===== config.mk =====
export PLATFORM = ihp-sg13g2
export DESIGN_NAME = pit_irq_collector
export DESIGN_NICKNAME = d
export VERILOG_FILES = /design/src/rtl/pit_irq_pkg.sv /design/src/rtl/pit_irq_prio_enc.sv /design/src/rtl/pit_irq_collector.sv
export SDC_FILE = /design/constraint.sdc
export NUM_CORES = 1
export LEC_CHECK = 0
export ABC_AREA = 1
export ABC_CLOCK_PERIOD_IN_PS = 2600
export BUFFER_PORTS_ARGS = -buffer_cell sg13g2_buf_4
export CORE_AREA = 17 17 80 83
export CTS_BUF_LIST = sg13g2_buf_2
export CTS_CLUSTER_SIZE = 7
export DETAILED_ROUTE_END_ITERATION = 7
export DIE_AREA = 0 0 97 100
export GPL_ROUTABILITY_DRIVEN = 0
export HOLD_SLACK_MARGIN = 0.06
export PLACE_DENSITY = 0.87
export SYNTH_ARGS = -nofsm -noshare
export SYNTH_HDL_FRONTEND = slang
export SYNTH_HIERARCHICAL = 1
export SYNTH_SLANG_ARGS = --single-unit

===== constraint.sdc =====
create_clock -name clk -period 2.6 [get_ports clk]
set_input_delay 0.39 -clock clk [delete_from_list [all_inputs] [get_ports clk]]
set_output_delay 0.39 -clock clk [all_outputs]
set_load 0.1 [all_outputs]

===== src/rtl/pit_irq_pkg.sv =====
// Shared types, default parameters and helpers for the PIT interrupt collector.
package pit_irq_pkg;

    localparam int MAX_SRC      = 16;
    localparam int DEF_NUM_SRC  = 4;
    localparam int DEF_ID_W     = 2;
    localparam int DEF_MISS_W   = 8;

    typedef enum logic {
        IDLE   = 1'b0,
        ACTIVE = 1'b1
    } irq_state_e;

    // Lowest set bit wins; returns 0 for an all-zero vector.
    function automatic logic [3:0] lowest_set_index(input logic [MAX_SRC-1:0] vec);
        lowest_set_index = 4'd0;
        for (int i = MAX_SRC - 1; i >= 0; i--) begin
            if (vec[i]) begin
                lowest_set_index = 4'(i);
            end
        end
    endfunction

endpackage


===== src/rtl/pit_irq_prio_enc.sv =====
// Combinational lowest-index-first priority encoder with an any-valid flag.
module pit_irq_prio_enc
    import pit_irq_pkg::*;
#(
    parameter int NUM_SRC = DEF_NUM_SRC,
    parameter int ID_W    = DEF_ID_W
) (
    input  logic [NUM_SRC-1:0] req,
    output logic [ID_W-1:0]    idx,
    output logic               any_valid
);

    logic [MAX_SRC-1:0] req_ext;

    generate
        for (genvar gi = 0; gi < MAX_SRC; gi++) begin : g_ext
            if (gi < NUM_SRC) begin : g_src
                assign req_ext[gi] = req[gi];
            end else begin : g_pad
                assign req_ext[gi] = 1'b0;
            end
        end
    endgenerate

    assign idx       = ID_W'(lowest_set_index(req_ext));
    assign any_valid = |req;

endmodule


===== src/rtl/pit_irq_collector.sv =====
// Collects timer interrupt pulses into sticky pending bits and presents one
// masked, lowest-index-first interrupt to the host until it is acknowledged.
module pit_irq_collector
    import pit_irq_pkg::*;
#(
    parameter int NUM_SRC = DEF_NUM_SRC,
    parameter int ID_W    = DEF_ID_W,
    parameter int MISS_W  = DEF_MISS_W
) (
    input  logic               clk,
    input  logic               reset,
    input  logic [NUM_SRC-1:0] src_pulse,
    input  logic               mask_we,
    input  logic [NUM_SRC-1:0] mask_wdata,
    input  logic               irq_ack,
    output logic               irq,
    output logic [ID_W-1:0]    irq_id,
    output logic [NUM_SRC-1:0] pending,
    output logic [NUM_SRC-1:0] mask,
    output logic [MISS_W-1:0]  miss_count
);

    localparam int                SUM_W    = MISS_W + 5;
    localparam logic [MISS_W-1:0] MISS_MAX = '1;

    irq_state_e         state_reg, state_next;
    logic [ID_W-1:0]    irq_id_reg, irq_id_next;
    logic [NUM_SRC-1:0] pending_reg, pending_next;
    logic [NUM_SRC-1:0] mask_reg;
    logic [MISS_W-1:0]  miss_count_reg, miss_count_next;

    logic [NUM_SRC-1:0] clear_vec;
    logic [NUM_SRC-1:0] lost_vec;
    logic [4:0]         lost_cnt;
    logic [SUM_W-1:0]   miss_sum;
    logic               ack_fire;
    logic [ID_W-1:0]    enc_idx;
    logic               enc_valid;

    assign ack_fire = (state_reg == ACTIVE) && irq_ack;

    generate
        for (genvar gi = 0; gi < NUM_SRC; gi++) begin : g_clear
            assign clear_vec[gi] = ack_fire && (irq_id_reg == ID_W'(gi));
        end
    endgenerate

    // A new pulse overrides the ack clear, so it is never lost in that case.
    assign pending_next = (pending_reg & ~clear_vec) | src_pulse;
    assign lost_vec     = src_pulse & pending_reg & ~clear_vec;

    always_comb begin
        lost_cnt = '0;
        for (int i = 0; i < NUM_SRC; i++) begin
            lost_cnt = lost_cnt + 5'(lost_vec[i]);
        end
        miss_sum        = SUM_W'(miss_count_reg) + SUM_W'(lost_cnt);
        miss_count_next = (miss_sum > SUM_W'(MISS_MAX)) ? MISS_MAX : miss_sum[MISS_W-1:0];
    end

    pit_irq_prio_enc #(
        .NUM_SRC (NUM_SRC),
        .ID_W    (ID_W)
    ) u_prio_enc (
        .req       (pending_reg & mask_reg),
        .idx       (enc_idx),
        .any_valid (enc_valid)
    );

    // Selection happens only from IDLE; once ACTIVE the choice is frozen.
    always_comb begin
        state_next  = state_reg;
        irq_id_next = irq_id_reg;
        case (state_reg)
            IDLE: begin
                if (enc_valid) begin
                    state_next  = ACTIVE;
                    irq_id_next = enc_idx;
                end
            end
            ACTIVE: begin
                if (irq_ack) begin
                    state_next = IDLE;
                end
            end
            default: state_next = IDLE;
        endcase
    end

    always_ff @(posedge clk) begin
        if (reset) begin
            state_reg      <= IDLE;
            irq_id_reg     <= '0;
            pending_reg    <= '0;
            mask_reg       <= '0;
            miss_count_reg <= '0;
        end else begin
            state_reg      <= state_next;
            irq_id_reg     <= irq_id_next;
            pending_reg    <= pending_next;
            miss_count_reg <= miss_count_next;
            if (mask_we) begin
                mask_reg <= mask_wdata;
            end
        end
    end

    assign irq        = (state_reg == ACTIVE);
    assign irq_id     = irq_id_reg;
    assign pending    = pending_reg;
    assign mask       = mask_reg;
    assign miss_count = miss_count_reg;

endmodule


==> flow_summary.toml, run 1 <==
[logic_synthesis]
syn_inst = 127
synth_seq_cells = 19
yosys.area.top_type = "dfrbpq_1"
synth_most_common_cell = "inv_1"
syn_avg_cell_area_sq_um = 14.8
synth_common_cells = "inv_1, dfrbpq_1, a21oi_1"
synth_top_area_share_pct = 49.5
synthFlopType = "dfrbpq_1"
yosysWarnings = 4
ys_seq_area_share_pct = 49.5
synth_area_sq_um = 1880
synth_area_leaders = "dfrbpq_1, a21oi_1, inv_1"
synth_cell_types = 25

[worst_setup_path]
critPathKind = "register to register"
critPathMaxFanout = 6
end_kind = "register"
crit-reg2reg-launch = "irq$_SDFF_PP0_"
r2r_cells = 12
r2r_slack_ps = 730
r2r_end = "miss_count[1]$_SDFF_PP0_"
cp-start-kind = "register"
arrival_ps = 1920
critical_path_required_ps = 2650

[cts]
cts.path.max_buffers = 2
cts_tree = "done"
numCtsBuffers = 5
clk_pin_slew_ps = 70
hold_buffers = 0
cts_num_sinks = 19
htree_levels = 2
post_cts.repair.setup_buffers = 0
clk_latency_ps = 200
ctsResizeCount = 0
root_buffer = "buf_2"

[sta]
hold_viol = 0
relSlewSlack_pct = 85.9
final.min_clock_period_ps = 1870
whs_ps = 332
setup_viol = 0
fin_crit_sh_pct = 71.9
rsz0062_at_grt = "no"
worstMarginPinSlew_ps = 353
drv_fanout = 0
tns_ps = 0
slew_violations = 0
clock_skew_ps = 13.8
fmax_mhz = 535

[grt]
grt-ovfl-total = 0
antenna_found_initial = 0
grt_pass1_vias = 972
grt_pass1_wl_mm = 6.16
grt_usage_pct = 6.04
grt_max_degree = 9

[final_layout]
nets = 194
nFillCells = 197
multi_input_area_sq_um = 798
num_antenna_cells = 0
drive_gt1_share_pct = 26.5
final-seq-area_sq_um = 931
area_delta_synth_final_pct = 32.8
largest_reg_flops = 8

[routing]
wire_per_inst_um = 20.5
drc = 0
wl_metal4_um = 77
vias_per_cell = 5.30
totalWireLength_mm = 3.71
route.metal3.wl_mm = 1.45
ant_nets = 0
wl_metal2_mm = 2.19
drt-initial-drc-count = 77
drt_pass1_iterations = 4
top_layer = "Metal4"
num_vias = 960

[job]
maxCapViolCount = 0

[power_and_ir_drop]
swShare_pct = 27.5
finalPower_uw = 703
p_clk_share_pct = 15.0
combPwrFrac_pct = 23.9
p_per_area_nw_per_um2 = 282
power_frac_seq_pct = 61.1
leakagePower_uw = 0.0929
p_int_uw = 510
p_sw_uw = 193
ir_drop_uv = 2080

[floorplanning]
dieArea_sq_um = 9700
die_x_um = 97
taps = 0
core_sq_um = 3770
start_util_pct = 49.8
ios = 31
rows = 16
die_y_um = 100

[placed_design]
io_buffer_count = 30
dpl.hpwl_mm = 3.04

[run_status]
run_status = "finished clean"

[worst_hold_path]
hp-class = "primary input to register"
hold_path_end = "pending[2]$_SDFF_PP0_"
holdPathStages = 2
min-delay-start = "reset"
[power by group through the flow]
stage	sequential (uW)	clock, uW	combinational, uW
floorplan	503	0	52.2
global placement	436	0	163
detailed placement	437	0	168
CTS	430	107	168
global route	431	123	178
finish	430	105	168
[metrics by stage]
| step | util [%] | cells | setup WS (ps) | cell area [sq um] |
|---|---|---|---|---|
| final | 66.2 | 181 | 730 | 2500 |
| after CTS | 66.2 | 181 | 760 | 2500 |
| after floorplan | - | 145 | 735 | 2010 |
| after global routing | 66.2 | 181 | 537 | 2500 |
| after detailed placement | 64.8 | 175 | 585 | 2450 |
| after global placement | 64.8 | 175 | 783 | 2450 |
[per-layer routing]
metal | vias to the layer above | track usage (%)
Metal4 | 0 | 0
Metal1 | 512 | -
Metal3 | 20 | 8.28
Metal5 | - | 0
Metal2 | 428 | 17.3
[final cells by class]
cell class                 instances  area share, %
tie                               19           5.52
timing repair buffer              31           17.7
inverter                          24           5.45
clock inverter                     1          0.218
clock buffer                       5           1.82
multi-input combinational         82           32.0
sequential                        19           37.3
[logic make-up (layout without fill, tap and decap cells)]
kind of cell	Yosys count	count (layout)	synth area share, %
other	1	19	0.386
DFF	19	19	49.5
and+or+nand+nor	48	48	23.5
xor gates and xnor gates	6	6	4.63
buffers and inverters	25	61	7.63
AOI/OAI and AO/OA	28	28	14.4
[how the worst max path moves through the flow]
stage / depth (start not counted) / from / slack (ps) / endpoint
after floorplan: 12 / irq$_SDFF_PP0_ / 740 / miss_count[0]$_SDFF_PP0_
after global placement: 11 / irq_ack / 780 / miss_count[5]$_SDFF_PP0_
after detailed placement: 13 / irq_ack / 590 / miss_count[5]$_SDFF_PP0_
after CTS: 12 / irq$_SDFF_PP0_ / 760 / miss_count[5]$_SDFF_PP0_
after global routing: 12 / irq$_SDFF_PP0_ / 540 / miss_count[2]$_SDFF_PP0_
final: 12 / irq$_SDFF_PP0_ / 730 / miss_count[1]$_SDFF_PP0_
[worst max-delay path, stage by stage, from the launching register on]
cell and delay [ps]:
dfrbpq_1 240, nand2_2 120, inv_4 40, nand3_1 100
nand3_1 80, nand3_1 150, nand3_1 110, a21oi_2 90
nor2b_2 60, nor2b_2 50, nor4_2 170, nand4_1 360
a21oi_1 140
[cell usage in the layout (no fill, tap or decap), drive strengths merged]
| cell type | synthesis | routed |
|---|---|---|
| a21oi | 21 | 21 |
| buf | 1 | 36 |
| dfrbpq | 19 | 19 |
| inv | 24 | 25 |
| nand2 | 15 | 15 |
| nand2b | 2 | 2 |
| nand3 | 5 | 5 |
| nand3b | 1 | 1 |
| nand4 | 2 | 2 |
| nor2 | 11 | 11 |
| nor2b | 5 | 5 |
| nor3 | 5 | 5 |
| nor4 | 1 | 1 |
| o21ai | 7 | 7 |
| or2 | 1 | 1 |
| tiehi | 1 | 19 |
| xnor2 | 5 | 5 |
| xor2 | 1 | 1 |
No activity file was read; power rests on OpenSTA's default activity.
==> inputs of run 2 (changes only) <==
--- a/config.mk
+++ b/config.mk
@@ -6,7 +6,7 @@
 export NUM_CORES = 1
 export LEC_CHECK = 0
 export ABC_AREA = 1
-export ABC_CLOCK_PERIOD_IN_PS = 2600
+export ABC_CLOCK_PERIOD_IN_PS = 1900
 export BUFFER_PORTS_ARGS = -buffer_cell sg13g2_buf_4
 export CORE_AREA = 17 17 80 83
 export CTS_BUF_LIST = sg13g2_buf_2
==> constraint.sdc (replaced) <==
create_clock -name clk -period 1.9 [get_ports clk]
set_input_delay 0.285 -clock clk [delete_from_list [all_inputs] [get_ports clk]]
set_output_delay 0.285 -clock clk [all_outputs]
set_load 0.1 [all_outputs]
==> run 2 against run 1 <==
Net effect: non-clock buffer count grew 1; utilization grew 0.38 points; combinational power grew 38%; via count shrank 1.4%; sequential power grew 37%; wire length shrank 0.38%; critical endpoint unchanged; largest power group unchanged; highest routed layer unchanged.
==> flow_summary.toml, run 2 (synthesis results as in run 1) <==
[sta]
hold_viol = 0
relSlewSlack_pct = 92.1
clock_skew_ps = 15.5
setup_ws_ps = 184
whs_ps = 231
final.min_clock_period_ps = 1720
worstMarginPinSlew_ps = 198
slew_violations = 0
drv_fanout = 0
setup_viol = 0
fmax_mhz = 583
rsz0062_at_grt = "no"
fin_crit_sh_pct = 90.3

[routing]
num_vias = 947
drc = 0
vias_per_cell = 5.20
ant_nets = 0
wire_per_inst_um = 20.3
totalWireLength_mm = 3.70
drt-initial-drc-count = 84
drt_pass1_iterations = 4

[final_layout]
final_common_cell = "buf_4"
num_antenna_cells = 0
final_area_sq_um = 2510
area_delta_synth_final_pct = 33.6
drive_gt1_share_pct = 26.9
final_core_util_pct = 66.5
nets = 195
largest_reg_flops = 8
most-common-layout-cells = "buf_4, inv_1, dfrbpq_1, tiehi, a21oi_1"

[worst_setup_path]
arrival_ps = 1770
end_kind = "register"
critPathKind = "register to register"
r2r_slack_ps = 180
critPathMaxFanout = 6
cp-start-kind = "register"
r2r_cells = 13
crit_start = "irq$_SDFF_PP0_"
crit-reg2reg-launch = "irq$_SDFF_PP0_"
critical_path_required_ps = 1950
r2r_end = "miss_count[1]$_SDFF_PP0_"

[power_and_ir_drop]
ir_drop_uv = 2840
finalPower_uw = 962
p_per_area_nw_per_um2 = 383
leakagePower_uw = 0.0928

[floorplanning]
start_util_pct = 49.8
ios = 31
core_sq_um = 3770
rows = 16
die_x_um = 97
die_y_um = 100
dieArea_sq_um = 9700
taps = 0

[cts]
numCtsBuffers = 5
htree_levels = 2
cts_num_sinks = 19
clk_pin_slew_ps = 70
root_buffer = "buf_2"
cts_tree = "done"
cts.path.max_buffers = 2
clk_latency_ps = 200

[job]
maxCapViolCount = 0

[grt]
antenna_found_initial = 0
grt_max_degree = 9
grt_pass1_vias = 972
grt-ovfl-total = 0
grt_usage_pct = 6.04
grt_pass1_wl_mm = 6.16

[worst_hold_path]
hold_path_end = "pending[2]$_SDFF_PP0_"
holdPathStages = 2
hp-class = "primary input to register"
min-delay-start = "reset"

[placed_design]
place_ws_ps = -9.79
placed_area_sq_um = 2450
io_buffer_count = 30
dpl.hpwl_mm = 3.04

[run_status]
run_status = "finished clean"
==> run 2: how the worst max path moves through the flow <==
| stage | endpoint | cells after the start |
|---|---|---|
| after floorplan | miss_count[0]$_SDFF_PP0_ | 12 |
| after global placement | miss_count[5]$_SDFF_PP0_ | 11 |
| after detailed placement | miss_count[5]$_SDFF_PP0_ | 13 |
| after CTS | miss_count[5]$_SDFF_PP0_ | 12 |
| after global routing | miss_count[2]$_SDFF_PP0_ | 13 |
| final | miss_count[1]$_SDFF_PP0_ | 13 |
==> run 2: area by class of cell <==
class	instances	area, sq um
clock buffer	5	45.4
sequential	19	931
clock inverter	1	5.44
tie	19	138
timing repair buffer	32	457
inverter	24	136
multi-input combinational	82	798
fill	194	1260
==> run 2: repair_timing <==
item                                    in CTS  in global routing
gates resized for setup                      0                  0
endpoints found under the setup margin       0                  6
setup buffers                                0                  1
hold buffers                                 0                  0
==> run 2: routing by layer <==
metal | share of wire (%) | GRT usage (%) | vias to the layer above | wire, um
Metal1 | - | - | 513 | -
Metal2 | 60 | 17.3 | 413 | 2200
Metal3 | 38 | 8.28 | 21 | 1410
Metal4 | 2.2 | 0 | 0 | 83
Metal5 | 0 | 0 | - | 0
==> run 2: power by group <==
part / switching, uW / internal [uW] / total (uW)
sequential: 17.1 / 571 / 588
combinational: 158 / 73.1 / 231
clock: 89.5 / 54.0 / 144
total: 264 / 698 / 962
==> run 2: critical path, cell delays in order, from the launching register on <==
cell	delay (ps)
dfrbpq_1	240
nand2_2	120
inv_4	40
nand3_1	90
nand3_1	80
nand3_1	150
nand3_1	110
a21oi_2	90
nor2b_2	60
nor2b_2	50
nor4_2	170
nand4_1	160
buf_4	120
a21oi_1	80
==> run 2: stage by stage <==
step	setup TNS (ps)	cells
2_1_floorplan	0	145
3_3_place_gp	0	175
3_5_place_dp	-9.79	175
4_1_cts	0	181
5_1_grt	0	182
6_report	0	182
==> inputs of run 3 (changes only) <==
--- a/config.mk
+++ b/config.mk
@@ -7,7 +7,7 @@
 export LEC_CHECK = 0
 export ABC_AREA = 1
 export ABC_CLOCK_PERIOD_IN_PS = 1900
-export BUFFER_PORTS_ARGS = -buffer_cell sg13g2_buf_4
+export BUFFER_PORTS_ARGS = -buffer_cell sg13g2_buf_2
 export CORE_AREA = 17 17 80 83
 export CTS_BUF_LIST = sg13g2_buf_2
 export CTS_CLUSTER_SIZE = 7
==> run 3 against run 2 <==
Net effect: sequential cell count unchanged; critical path depth increased by 2; critical endpoint is now miss_count[0]$_SDFF_PP0_; first-iteration DRC count decreased by 40%; largest cell class unchanged; highest routed layer unchanged; global-route usage decreased by 0.37 points; critical path type unchanged.
==> flow_summary.toml, run 3 (synthesis results as in run 1) <==
[final_layout]
final_area_sq_um = 2350
largest_reg_flops = 8
drive_gt1_share_pct = 26.9
num_antenna_cells = 0
final_common_cell = "buf_2"
most-common-layout-cells = "buf_2, inv_1, dfrbpq_1, tiehi, a21oi_1"
final-instance-count-excl-fill = 182
area_delta_synth_final_pct = 24.9
nets = 195

[cts]
root_buffer = "buf_2"
htree_levels = 2
clk_pin_slew_ps = 60
clk_latency_ps = 190
cts.path.max_buffers = 2
cts_tree = "done"
cts_num_sinks = 19
numCtsBuffers = 5

[worst_setup_path]
end_kind = "register"
r2r_slack_ps = 250
arrival_ps = 1700
crit_slowest_cell = "dfrbpq_1"
critPathMaxStageDelay_ps = 230
critPathKind = "register to register"
critPathMaxFanout = 6
worstPathCellList = "nand2_2 -> inv_4 -> nand2_2 -> nand3_1 -> nand2b_2 -> nand2_1 -> nand2_1 -> nand3_1 -> a21oi_2 -> nor2b_2 -> nor2b_2 -> nor4_2 -> nand4_1 -> buf_4 -> a21oi_1"
critical_path_required_ps = 1960
cp-start-kind = "register"

[power_and_ir_drop]
finalPower_uw = 938
power_frac_seq_pct = 62.6
p_clk_share_pct = 15.0
swShare_pct = 27.4
p_sw_uw = 257
ir_drop_uv = 3540
p_per_area_nw_per_um2 = 399
leakagePower_uw = 0.0973
p_int_uw = 681
combPwrFrac_pct = 22.3

[routing]
vias_per_cell = 5.15
wire_per_inst_um = 18.7
ant_nets = 0
num_vias = 937
drt_pass1_iterations = 4
drc = 0
wl_metal4_um = 112
wl_metal2_mm = 1.94
totalWireLength_mm = 3.40
route.metal3.wl_mm = 1.35
top_layer = "Metal4"
drt-initial-drc-count = 50

[job]
maxCapViolCount = 0

[floorplanning]
ios = 31
start_util_pct = 49.8
rows = 16
dieArea_sq_um = 9700
core_sq_um = 3770
die_x_um = 97
taps = 0
die_y_um = 100

[grt]
antenna_found_initial = 0
grt_pass1_wl_mm = 5.70
grt_max_degree = 9
grt-ovfl-total = 0
grt_usage_pct = 5.67
grt_pass1_vias = 932

[sta]
setup_viol = 0
relSlewSlack_pct = 91.3
clock_skew_ps = 12.0
rsz0062_at_grt = "no"
drv_fanout = 0
final.min_clock_period_ps = 1650
hold_viol = 0
fmax_mhz = 607
tns_ps = 0
setup_ws_ps = 252
slew_violations = 0
fin_crit_sh_pct = 86.7
worstMarginPinSlew_ps = 218

[placed_design]
placed_area_sq_um = 2280
place_ws_ps = 52.4
io_buffer_count = 30
dpl.hpwl_mm = 2.79
dp_cells = 175

[run_status]
run_status = "finished clean"

[worst_hold_path]
hp-class = "primary input to register"
[run 3: cell count changes in the layout (fill, tap and decap cells not counted)]
cell / delta
buf_4: -30
buf_2: +30
[run 3: timing repair]
item / 4_1_cts / 5_1_grt
gates resized for setup: 0 / 0
setup buffers: 0 / 1
hold buffers: 0 / 0
setup endpoints to repair: 0 / 6
[run 3: through the flow]
stage / util (%) / hold WS [ps]
final: 62.2 / 255
after global routing: 62.2 / 226
after CTS: 61.8 / 248
after detailed placement: 60.5 / 320
after global placement: 60.5 / 316
after floorplan: - / 338
[run 3: worst max-delay path: cells and delay by family, from the launching register on]
kind / cells / cell delay [ps]
buf+inv: 2 / 160
flops: 1 / 230
compound gates: 2 / 140
simple gates: 11 / 960
[run 3: area by class of cell]
| class | count | area, sq um |
|---|---|---|
| fill | 213 | 1430 |
| sequential | 19 | 931 |
| multi-input combinational | 82 | 798 |
| timing repair buffer | 32 | 294 |
| tie | 19 | 138 |
| inverter | 24 | 136 |
| clock buffer | 5 | 45.4 |
| clock inverter | 1 | 5.44 |
[run 3: path summary, 6_finish.rpt]
kind | startpoint | end | cells after the start
setup / recovery | irq$_SDFF_PP0_ | miss_count[0]$_SDFF_PP0_ | 15
hold / removal | mask_wdata[3] | mask[3]$_SDFFE_PP0P_ | 3
hold reg to reg | miss_count[7]$_SDFF_PP0_ | miss_count[6]$_SDFF_PP0_ | 2
setup reg to reg | irq$_SDFF_PP0_ | miss_count[0]$_SDFF_PP0_ | 15
[run 3: power groups by stage]
stage          Combinational [uW]  Clock, uW  Sequential (uW)
6_report                      210        141              587
5_1_grt                       225        172              588
4_1_cts                       210        148              587
2_1_floorplan                71.5          0              688
3_5_place_dp                  209          0              597
3_3_place_gp                  205          0              595
[run 3: routing by layer]
metal | GRT usage (%) | vias to the layer above
Metal5 | 0 | -
Metal4 | 0 | 0
Metal3 | 8.01 | 30
Metal2 | 15.9 | 392
Metal1 | - | 515
